### config.mk
export PLATFORM = ihp-sg13g2
export DESIGN_NAME = uart_msg_reader
export DESIGN_NICKNAME = d
export VERILOG_FILES = /design/src/rtl/uart_msg_reader.sv
export SDC_FILE = /design/constraint.sdc
export NUM_CORES = 1
export LEC_CHECK = 0
export ABC_AREA = 1
export ABC_CLOCK_PERIOD_IN_PS = 2100
export BUFFER_PORTS_ARGS = -buffer_cell sg13g2_buf_1
export CAP_MARGIN = 20
export CORE_MARGIN = 20
export CORE_UTILIZATION = 30
export DETAILED_ROUTE_END_ITERATION = 6
export PLACE_DENSITY = 0.57
export SYNTH_ARGS = -nofsm -noshare
export SYNTH_HDL_FRONTEND = slang
export SYNTH_SLANG_ARGS = --single-unit
### constraint.sdc
create_clock -name clk -period 2.1 [get_ports clk]
set_input_delay 0.525 -clock clk [delete_from_list [all_inputs] [get_ports clk]]
set_output_delay 0.525 -clock clk [all_outputs]
set_load 0.02 [all_outputs]
### src/rtl/uart_msg_reader.sv
// Walks a block of the message ROM from BASE_ADDR and hands each byte to the UART
// transmitter over valid/ready, ending after MSG_LEN bytes or (optionally) at a NUL.
module uart_msg_reader #(
    parameter int unsigned BASE_ADDR   = 0,
    parameter int unsigned MSG_LEN     = 512,
    parameter bit          STOP_ON_NUL = 1'b1
) (
    input  logic       clk,
    input  logic       rst_n,
    input  logic       i_start,
    output logic [8:0] o_rom_addr,
    input  logic [7:0] i_rom_data,
    output logic [7:0] o_data,
    output logic       o_valid,
    input  logic       i_ready,
    output logic       o_busy,
    output logic       o_done,
    output logic [9:0] o_count
);

    localparam logic [8:0] BASE = 9'(BASE_ADDR);
    localparam logic [9:0] LEN  = 10'(MSG_LEN);

    typedef enum logic [2:0] {
        S_IDLE,
        S_FETCH,
        S_WAIT,
        S_SEND,
        S_DONE
    } state_t;

    state_t     state_q, state_d;
    logic [8:0] addr_q,  addr_d;
    logic [7:0] data_q,  data_d;
    logic       valid_q, valid_d;
    logic [9:0] count_q, count_d;

    always_ff @(posedge clk or negedge rst_n) begin
        if (!rst_n) begin
            state_q <= S_IDLE;
            addr_q  <= BASE;
            data_q  <= 8'h00;
            valid_q <= 1'b0;
            count_q <= 10'd0;
        end else begin
            state_q <= state_d;
            addr_q  <= addr_d;
            data_q  <= data_d;
            valid_q <= valid_d;
            count_q <= count_d;
        end
    end

    always_comb begin
        state_d = state_q;
        addr_d  = addr_q;
        data_d  = data_q;
        valid_d = valid_q;
        count_d = count_q;
        case (state_q)
            S_IDLE: begin
                addr_d = BASE;
                if (i_start) begin
                    count_d = 10'd0;
                    state_d = S_FETCH;
                end
            end
            // ROM captures addr_q on the edge leaving FETCH; its data is visible in WAIT.
            S_FETCH: state_d = S_WAIT;
            S_WAIT: begin
                if (STOP_ON_NUL && (i_rom_data == 8'h00)) begin
                    state_d = S_DONE;
                end else begin
                    data_d  = i_rom_data;
                    valid_d = 1'b1;
                    state_d = S_SEND;
                end
            end
            S_SEND: begin
                if (valid_q && i_ready) begin
                    valid_d = 1'b0;
                    count_d = count_q + 10'd1;
                    if ((count_q + 10'd1) == LEN) begin
                        state_d = S_DONE;
                    end else begin
                        addr_d  = addr_q + 9'd1;
                        state_d = S_FETCH;
                    end
                end
            end
            S_DONE: begin
                addr_d  = BASE;
                state_d = S_IDLE;
            end
            default: state_d = S_IDLE;
        endcase
    end

    assign o_rom_addr = addr_q;
    assign o_data     = data_q;
    assign o_valid    = valid_q;
    assign o_count    = count_q;
    assign o_busy     = (state_q != S_IDLE);
    assign o_done     = (state_q == S_DONE);

endmodule
==> flow_summary.json, run 1 <==
{
  "final-setup-viol-count": 0,
  "clock_tree.buffer_depth": 2,
  "first_global_vias": 1465,
  "drv_cap": 0,
  "worstSetupEndpointType": "flip-flop",
  "post-route-period-util_pct": 69.2,
  "worst-slew-pin-transition_ns": 0.293,
  "postCtsSetupRepairBufs": 0,
  "min_path_type": "flip-flop to flip-flop",
  "maximum_number_of_pins_on_one_net_before_global_route_repair": 9,
  "total_vias_in_the_final_route": 1401,
  "static-leakage-power_nw": 375,
  "postCtsResizedCells": 0,
  "finalHoldViolCount": 0,
  "timing.critical_path.slowest_cell_delay_ns": 0.29,
  "area_delta_synth_final_pct": 15.6,
  "syn-instance-count": 192,
  "synth.avg_cell_area_um2": 14.9,
  "grt_util_metal3_pct": 6.51,
  "total_clock_sinks": 31,
  "final_period_minus_worst_setup_slack_ns": 1.45,
  "ctsHtreeMaxLevel": 3,
  "synth.largest_area_cell": "sg13g2_dfrbpq_1",
  "route.detailed.vias_per_inst": 5.65,
  "grt.overflow.total": 0,
  "yosysWarnings": 1,
  "die_y_um": 138,
  "die_w_um": 138,
  "grt_antenna_before_repair": 0,
  "detailedPlacementHpwl_mm": 4.38,
  "endpoint_required_time_on_the_critical_path_ns": 2.20,
  "timing.critical_path.fanout_max": 8,
  "timing.critical_path.slowest_stage_cell": "sg13g2_nand3_1",
  "wl_metal4_um": 63,
  "final_core_util_pct": 35.9,
  "pre_cts_slack_ns": 0.607,
  "antennaDiodeCount": 0,
  "dieArea_um2": 19000,
  "port-buffer-count": 41,
  "final_antenna_net_count": 0,
  "cts-buffers-inserted": 9,
  "tritoncts": "done",
  "clk_pin_slew_worst_paths_ns": 0.04,
  "ctsRootBufferMaster": "sg13g2_buf_4",
  "syn-num-nets": 204,
  "post-route-cell-area_um2": 3310,
  "setup_tns_ns": 0,
  "placement_rows": 25,
  "post_synth_main_area_contributors": "sg13g2_dfrbpq_1 (53%), sg13g2_nand2_1 (6.1%), sg13g2_nor2_1 (6.1%)",
  "path_cells": "nand3_1 > inv_2 > nand3_1 > o21ai_1 > buf_1 > nand3_1 > nand2_1",
  "critical_path.most_common_cell": "sg13g2_nand3_1",
  "placed_cell_area_um2": 3170,
  "drv_fanout": 0,
  "clock_latency_ns": 0.22,
  "critPathKind": "flip-flop to flip-flop",
  "synth_sequential_area_ratio_pct": 53.1,
  "data_arrival_time_of_the_critical_path_ns": 1.56,
  "clock-skew-final_ns": 0.00596,
  "overall_power_mw": 1.92,
  "unrepaired_setup_endpoints_after_global_routing": "false",
  "post_route_cells_drive_above_1_share_pct": 7.26,
  "drt_pre_antenna_iters": 4,
  "final_report_max_slew_violation_count": 0,
  "grt_use_total_pct": 4.36,
  "final.setup.worst_slack_ns": 0.647,
  "finalNetCount": 261,
  "flip_flop_and_latch_count_after_synthesis": 31,
  "metal3RoutedLength_mm": 2.46,
  "ios": 42,
  "ff2ff_path_depth": 7,
  "metal2_usage_pct": 11.6,
  "synth_cell_types": 23,
  "groute.layer.metal4.usage_pct": 0,
  "synth_top_cell_area_share_pct": 53.1,
  "starting_drc_count_in_detailed_routing": 81,
  "num_tap_cells": 0,
  "global_placer_s_final_weighted_congestion": 0.501,
  "start_kind": "flip-flop",
  "maxSlewHeadroom_pct": 88.3,
  "post_cts_hold_buffers": 0,
  "vdd_drop_max_v": 0.00300,
  "pwr_density_cell_nw_per_um2": 581,
  "achievable-frequency_ghz": 0.688,
  "drc_errors": 0,
  "coreArea_um2": 9210,
  "busiest_layer": "Metal2",
  "wl_per_cell_um": 22.2,
  "initial_utilization_pct": 31.1,
  "outcome": "finished clean",
  "hold_path_depth": 2,
  "first_pass_grt_wire_length_mm": 9.05,
  "metal2Wirelength_mm": 2.98,
  "syn-cell-area_um2": 2860,
  "drt-total-wl_mm": 5.50
}
[state kept, by name (all words and copies together) (netlist names)]
signal      flops
o_rom_addr      9
state_q         3
o_count        10
o_valid         1
o_data          8
[layer usage]
| metal | vias to the layer above | share of wire (%) |
|---|---|---|
| Metal1 | 761 | - |
| Metal2 | 625 | 54 |
| Metal3 | 15 | 45 |
| Metal4 | 0 | 1.1 |
| Metal5 | - | 0 |
[cell type report]
cell class	count	area, µm²
fill	617	5900
inverter	30	169
timing repair buffer	52	379
multi-input combinational	125	1100
clock buffer	9	131
sequential	31	1520
clock inverter	1	5.44
[where the power goes]
group          switching, mW  internal, mW
logic                  0.370         0.174
registers             0.0725          1.01
clock network          0.141         0.158
[Yosys cell counts]
cell              n
sg13g2_buf_1      3
sg13g2_buf_4      1
sg13g2_nand2b_1   2
sg13g2_nor2_1    24
sg13g2_nor2b_1    3
sg13g2_nand3b_1   2
sg13g2_nand2_2    2
sg13g2_nand3_1   17
sg13g2_xnor2_1    3
sg13g2_and2_1     1
sg13g2_buf_2      1
sg13g2_a21oi_2    1
sg13g2_nor3_1    12
sg13g2_o21ai_1    8
sg13g2_a21oi_1   19
sg13g2_nor3_2     2
sg13g2_inv_2      3
sg13g2_a21o_1     1
sg13g2_buf_8      1
sg13g2_nand4_1    4
sg13g2_inv_1     27
sg13g2_dfrbpq_1  31
sg13g2_nand2_1   24
[cell families (layout without fill, tap and decap cells)]
| kind of cell | count (synthesis) | in the layout | synth area share, % |
|---|---|---|---|
| xor gates and xnor gates | 3 | 3 | 1.52 |
| and+or+nand+nor | 93 | 93 | 27.6 |
| buffers and inverters | 36 | 92 | 8.31 |
| AOI/OAI and AO/OA | 29 | 29 | 9.51 |
| DFF | 31 | 31 | 53.1 |
[worst paths after layout]
kind | slack, ns | end | startpoint
max in group asynchronous | 1.03 | o_data[4] | rst_n
setup reg to reg | 0.65 | o_rom_addr[6] | state_q[0]
hold / removal | 0.30 | o_data[0] | o_data[0]
min in group asynchronous | 0.64 | o_valid | rst_n
setup / recovery | 0.65 | o_rom_addr[6] | state_q[0]
hold reg to reg | 0.30 | o_data[0] | o_data[0]
[critical path: cells and delay by family, from the launching register on]
kind                   cells  cell delay [ns]
AND/OR/NAND/NOR            4             0.65
buffers and inverters      2             0.34
flip-flops                 1             0.23
AO/OA/AOI/OAI              1             0.13
[layout by cell type (no fill, tap or decap)]
cell / synthesis / routed
sg13g2_buf_4: 1 / 9
sg13g2_a21oi_1: 19 / 19
sg13g2_and2_1: 1 / 1
sg13g2_nor3_1: 12 / 12
sg13g2_a21oi_2: 1 / 1
sg13g2_nand3b_1: 2 / 2
sg13g2_nor3_2: 2 / 2
sg13g2_buf_2: 1 / 1
sg13g2_nand2_2: 2 / 2
sg13g2_dfrbpq_1: 31 / 31
sg13g2_nand2b_1: 2 / 2
sg13g2_o21ai_1: 8 / 8
sg13g2_inv_2: 3 / 3
sg13g2_xnor2_1: 3 / 3
sg13g2_buf_1: 3 / 51
sg13g2_a21o_1: 1 / 1
sg13g2_nand2_1: 24 / 24
sg13g2_nor2_1: 24 / 24
sg13g2_nand4_1: 4 / 4
sg13g2_inv_1: 27 / 28
sg13g2_nor2b_1: 3 / 3
sg13g2_nand3_1: 17 / 17
[through the flow]
| stage | hold WS, ns | std cells |
|---|---|---|
| 2_1_floorplan | 0.341 | 192 |
| 3_3_place_gp | 0.291 | 238 |
| 3_5_place_dp | 0.295 | 238 |
| 4_1_cts | 0.306 | 248 |
| 5_1_grt | 0.323 | 248 |
| 6_report | 0.303 | 248 |
Power figures use the tool's default switching activity.
==> run 2, diff against run 1 <==
- ABC_CLOCK_PERIOD_IN_PS: 2100 -> 1330
- PLACE_DENSITY: 0.57 -> 0.59
- clock period: 2.1 -> 1.33 ns (I/O delays scaled with it)
==> flow_summary.json, run 2 (synthesis gave the netlist of run 1 again) <==
{
  "start_kind": "flip-flop",
  "global_placer_s_final_weighted_congestion": 0.518,
  "wl_metal4_um": 61,
  "grt.overflow.total": 0,
  "setup_tns_ns": 0,
  "drc_errors": 0,
  "outcome": "finished clean",
  "cts-buffers-inserted": 9,
  "clock_tree.buffer_depth": 2,
  "clock_latency_ns": 0.22,
  "reg_to_reg_endpoint": "o_rom_addr[3]",
  "timing.hold.worst.start": "i_rom_data[4]",
  "ctsHtreeMaxLevel": 3,
  "grt_use_total_pct": 4.18,
  "initial_utilization_pct": 31.1,
  "achievable-frequency_ghz": 0.842,
  "finalHoldViolCount": 0,
  "final_common_cell": "sg13g2_buf_1",
  "drt-total-wl_mm": 5.40,
  "dieArea_um2": 19000,
  "starting_drc_count_in_detailed_routing": 75,
  "finalNetCount": 272,
  "clk_pin_slew_worst_paths_ns": 0.04,
  "die_w_um": 138,
  "wl_per_cell_um": 20.8,
  "post_route_cells_drive_above_1_share_pct": 8.49,
  "vdd_drop_max_v": 0.00538,
  "clock-skew-final_ns": 0.00721,
  "antennaDiodeCount": 0,
  "pwr_density_cell_nw_per_um2": 902,
  "maxSlewHeadroom_pct": 92.2,
  "post-route-period-util_pct": 89.3,
  "data_arrival_time_of_the_critical_path_ns": 1.29,
  "ios": 42,
  "hold_path_depth": 3,
  "total_vias_in_the_final_route": 1379,
  "num-fill-cells": 616,
  "num_tap_cells": 0,
  "unrepaired_setup_endpoints_after_global_routing": "false",
  "largest_register_ffs": 10,
  "maximum_number_of_pins_on_one_net_before_global_route_repair": 9,
  "final_antenna_net_count": 0,
  "static-leakage-power_nw": 370,
  "drv_cap": 0,
  "port-buffer-count": 41,
  "tritoncts": "done",
  "critPathKind": "flip-flop to flip-flop",
  "endpoint_required_time_on_the_critical_path_ns": 1.44,
  "layout_common_cells": "sg13g2_buf_1 (60), sg13g2_dfrbpq_1 (30), sg13g2_inv_1 (28)",
  "die_y_um": 138,
  "detailedPlacementHpwl_mm": 4.28,
  "drt_pre_antenna_iters": 4,
  "first_pass_grt_wire_length_mm": 8.68,
  "total_clock_sinks": 31,
  "area.sequential_um2": 1520,
  "timing.critical_path.fanout_max": 5,
  "placement_rows": 25,
  "final_period_minus_worst_setup_slack_ns": 1.19,
  "holdPathEnd": "o_data[4]",
  "worstSetupEndpointType": "flip-flop",
  "final_report_max_slew_violation_count": 0,
  "final-setup-viol-count": 0,
  "multiInputGateArea_um2": 1110,
  "r2r_start": "o_count[2]",
  "metal2Wirelength_mm": 2.89,
  "route.detailed.vias_per_inst": 5.32,
  "coreArea_um2": 9210,
  "drv_fanout": 0,
  "ff2ff_path_depth": 9,
  "first_global_vias": 1440,
  "ctsRootBufferMaster": "sg13g2_buf_4",
  "setup.reg_to_reg.worst_slack_ns": 0.14,
  "metal3RoutedLength_mm": 2.44,
  "area_delta_synth_final_pct": 19.0,
  "grt_antenna_before_repair": 0,
  "post_cts_hold_buffers": 0,
  "min_path_type": "primary input to flip-flop",
  "worst-slew-pin-transition_ns": 0.195,
  "final_core_util_pct": 37.0
}
[run 2: worst max path at each step]
stage | start | end | slack [ns] | depth (start not counted)
5_1_grt | o_count[2] | o_rom_addr[4] | 0.002 | 9
3_3_place_gp | o_rom_addr[0] | o_rom_addr[8] | 0.07 | 8
2_1_floorplan | o_count[0] | o_rom_addr[8] | 0.15 | 9
4_1_cts | o_rom_addr[0] | o_rom_addr[8] | 0.06 | 8
3_5_place_dp | o_rom_addr[0] | o_rom_addr[8] | 0.09 | 8
6_report | o_count[2] | o_rom_addr[3] | 0.14 | 9
[run 2: area by class of cell]
class	instances	share of cell area (%)
Sequential cell	31	44.6
Timing Repair Buffer	63	13.7
Clock inverter	1	0.160
Inverter	30	4.95
Multi-Input combinational cell	125	32.7
Clock buffer	9	3.84
[run 2: worst max-delay path, stage by stage (launching register included)]
cell             delay, ns
sg13g2_dfrbpq_1       0.20
sg13g2_inv_1          0.06
sg13g2_nor3_2         0.11
sg13g2_nand4_1        0.16
sg13g2_nor3_2         0.11
sg13g2_nand3_1        0.16
sg13g2_nand2_2        0.08
sg13g2_buf_4          0.11
sg13g2_nand2_1        0.05
sg13g2_nand2_1        0.03
[run 2: what timing repair did]
action | CTS | global route
hold endpoints to repair | 0 | 0
endpoints found under the setup margin | 0 | 9
gates resized for setup | 0 | 3
setup buffers | 0 | 3
[run 2: per-layer routing]
layer	vias up	part of all wire, %	global-route usage [%]
Metal1	779	-	-
Metal2	588	54	10.5
Metal5	-	0	0
Metal4	0	1.1	0
Metal3	12	45	6.66
[run 2: stage by stage]
step / power (mW) / worst slack, ns / hold slack (ns) / instances / instance area [µm²]
final: 3.07 / 0.142 / 0.284 / 259 / 3410
after detailed placement: 2.63 / 0.0865 / 0.293 / 246 / 3240
after global placement: 2.62 / 0.0733 / 0.291 / 246 / 3240
after global routing: 3.28 / 0.00245 / 0.265 / 259 / 3410
after floorplan: 2.32 / 0.148 / 0.341 / 192 / 2860
after CTS: 3.11 / 0.0599 / 0.271 / 256 / 3370
[run 2: where the power goes]
group	switching [mW]	internal (mW)	total (mW)
clock	0.217	0.249	0.466
combinational	0.603	0.314	0.917
sequential	0.0979	1.59	1.69
total	0.918	2.15	3.07
==> run 3, diff against run 2 <==
- ABC_CLOCK_PERIOD_IN_PS: 1330 -> 1500
- PLACE_DENSITY: 0.59 -> 0.57
- clock period: 1.33 -> 1.5 ns (I/O delays scaled with it)
==> flow_summary.json, run 3 (synthesis gave the netlist of run 1 again) <==
{
  "postCtsResizedCells": 0,
  "clock_tree.buffer_depth": 2,
  "reg_to_reg_endpoint": "o_rom_addr[7]",
  "placed_cell_area_um2": 3200,
  "ff2ff_path_depth": 8,
  "pwr_density_cell_nw_per_um2": 807,
  "final_common_cell": "sg13g2_buf_1",
  "p_switching_mw": 0.808,
  "static-leakage-power_nw": 374,
  "maximum_number_of_pins_on_one_net_before_global_route_repair": 9,
  "grt_antenna_before_repair": 0,
  "final-instance-count-excl-fill": 252,
  "maxSlewHeadroom_pct": 91.3,
  "r2r_start": "o_count[0]",
  "ios": 42,
  "endpoint_required_time_on_the_critical_path_ns": 1.60,
  "setup.reg_to_reg.worst_slack_ns": 0.14,
  "drt_pre_antenna_iters": 6,
  "num_tap_cells": 0,
  "final-setup-viol-count": 0,
  "post-route-cell-area_um2": 3330,
  "critical_path.startpoint": "o_count[0]",
  "die_w_um": 138,
  "initial_utilization_pct": 31.1,
  "overall_power_mw": 2.69,
  "data_arrival_time_of_the_critical_path_ns": 1.46,
  "comb_power_share_pct": 28.7,
  "starting_drc_count_in_detailed_routing": 46,
  "drv_fanout": 0,
  "post_route_cells_drive_above_1_share_pct": 6.75,
  "outcome": "finished clean",
  "ctsRootBufferMaster": "sg13g2_buf_4",
  "fin_worst_hold_slack_ns": 0.301,
  "drt-total-wl_mm": 5.39,
  "drc_errors": 0,
  "clock-skew-final_ns": 0.00490,
  "min_path_type": "flip-flop to flip-flop",
  "timing.critical_path.fanout_max": 8,
  "detailedPlacementHpwl_mm": 4.34,
  "final_period_minus_worst_setup_slack_ns": 1.36,
  "clk_pin_slew_worst_paths_ns": 0.04,
  "dp_cells": 242,
  "tritoncts": "done",
  "grt_use_total_pct": 4.17,
  "area_delta_synth_final_pct": 16.6,
  "first_global_vias": 1475,
  "power.internal_mw": 1.88,
  "placement_rows": 25,
  "postCtsSetupRepairBufs": 0,
  "first_pass_grt_wire_length_mm": 8.55,
  "ctsHtreeMaxLevel": 3,
  "drv_cap": 0,
  "achievable-frequency_ghz": 0.734,
  "critPathKind": "flip-flop to flip-flop",
  "total_clock_sinks": 31,
  "port-buffer-count": 41,
  "coreArea_um2": 9210,
  "dieArea_um2": 19000,
  "vdd_drop_max_v": 0.00357,
  "seq_power_share_pct": 56.2,
  "finalNetCount": 265,
  "worstSetupEndpointType": "flip-flop",
  "worst-slew-pin-transition_ns": 0.218,
  "unrepaired_setup_endpoints_after_global_routing": "false",
  "sw_frac_of_total_pct": 30.0,
  "finalHoldViolCount": 0,
  "global_placer_s_final_weighted_congestion": 0.497,
  "post_cts_hold_buffers": 0,
  "grt.overflow.total": 0,
  "largest_register_ffs": 10,
  "final_antenna_net_count": 0,
  "p_clk_share_pct": 15.2,
  "clock_latency_ns": 0.22,
  "antennaDiodeCount": 0,
  "setup_tns_ns": 0,
  "final_report_max_slew_violation_count": 0,
  "post-route-period-util_pct": 90.8,
  "route.detailed.vias_per_inst": 5.35,
  "cts-buffers-inserted": 9,
  "total_vias_in_the_final_route": 1349,
  "die_y_um": 138,
  "start_kind": "flip-flop",
  "crit_end": "o_rom_addr[7]",
  "wl_per_cell_um": 21.4,
  "layout_common_cells": "sg13g2_buf_1 (56), sg13g2_dfrbpq_1 (31), sg13g2_inv_1 (28)"
}
## run 3: cell types whose count changed in the layout (fill, tap and decap cells not counted), sizes merged
cell,before,now
buf,72,65
## run 3: layout make-up
type,instances,area [µm²]
flip-flops and latches,31,1520
repair buffers,56,406
fillers,615,5870
inverters,30,169
multi-input cells,125,1100
clock buffers,9,131
clock inverters,1,5.44
## run 3: metal layers
layer	routed length, µm	vias to the layer above	track usage (%)
Metal5	0	-	0
Metal4	66	0	0
Metal3	2370	16	6.60
Metal2	2950	565	10.6
Metal1	-	768	-
## run 3: worst max-delay path: stages (launching register included)
cell             delay, ns
sg13g2_dfrbpq_1       0.23
sg13g2_nand2_2        0.08
sg13g2_nor3_2         0.10
sg13g2_nand4_1        0.16
sg13g2_nor3_2         0.16
sg13g2_nand3_1        0.19
sg13g2_buf_1          0.19
sg13g2_nand3_1        0.06
sg13g2_nand2_1        0.06
## run 3: how the worst min path moves through the flow
| stage | from | end | depth (start not counted) |
|---|---|---|---|
| 2_1_floorplan | o_data[0] | o_data[0] | 2 |
| 3_3_place_gp | o_data[6] | o_data[6] | 2 |
| 3_5_place_dp | o_data[2] | o_data[2] | 2 |
| 4_1_cts | o_data[4] | o_data[4] | 2 |
| 5_1_grt | i_rom_data[2] | o_data[2] | 3 |
| 6_report | o_data[7] | o_data[7] | 2 |
## run 3: power groups by stage
stage	combinational, mW	sequential, mW	clock, mW
detailed placement	0.793	1.52	0
global route	0.875	1.54	0.447
floorplan	0.448	1.61	0
finish	0.772	1.51	0.409
global placement	0.786	1.52	0
CTS	0.792	1.51	0.423
## run 3: stage by stage
stage | util, % | setup slack, ns
after floorplan | - | 0.318
after global placement | 34.7 | 0.218
after detailed placement | 34.7 | 0.151
after CTS | 36.2 | 0.131
after global routing | 36.2 | 0.00471
final | 36.2 | 0.138
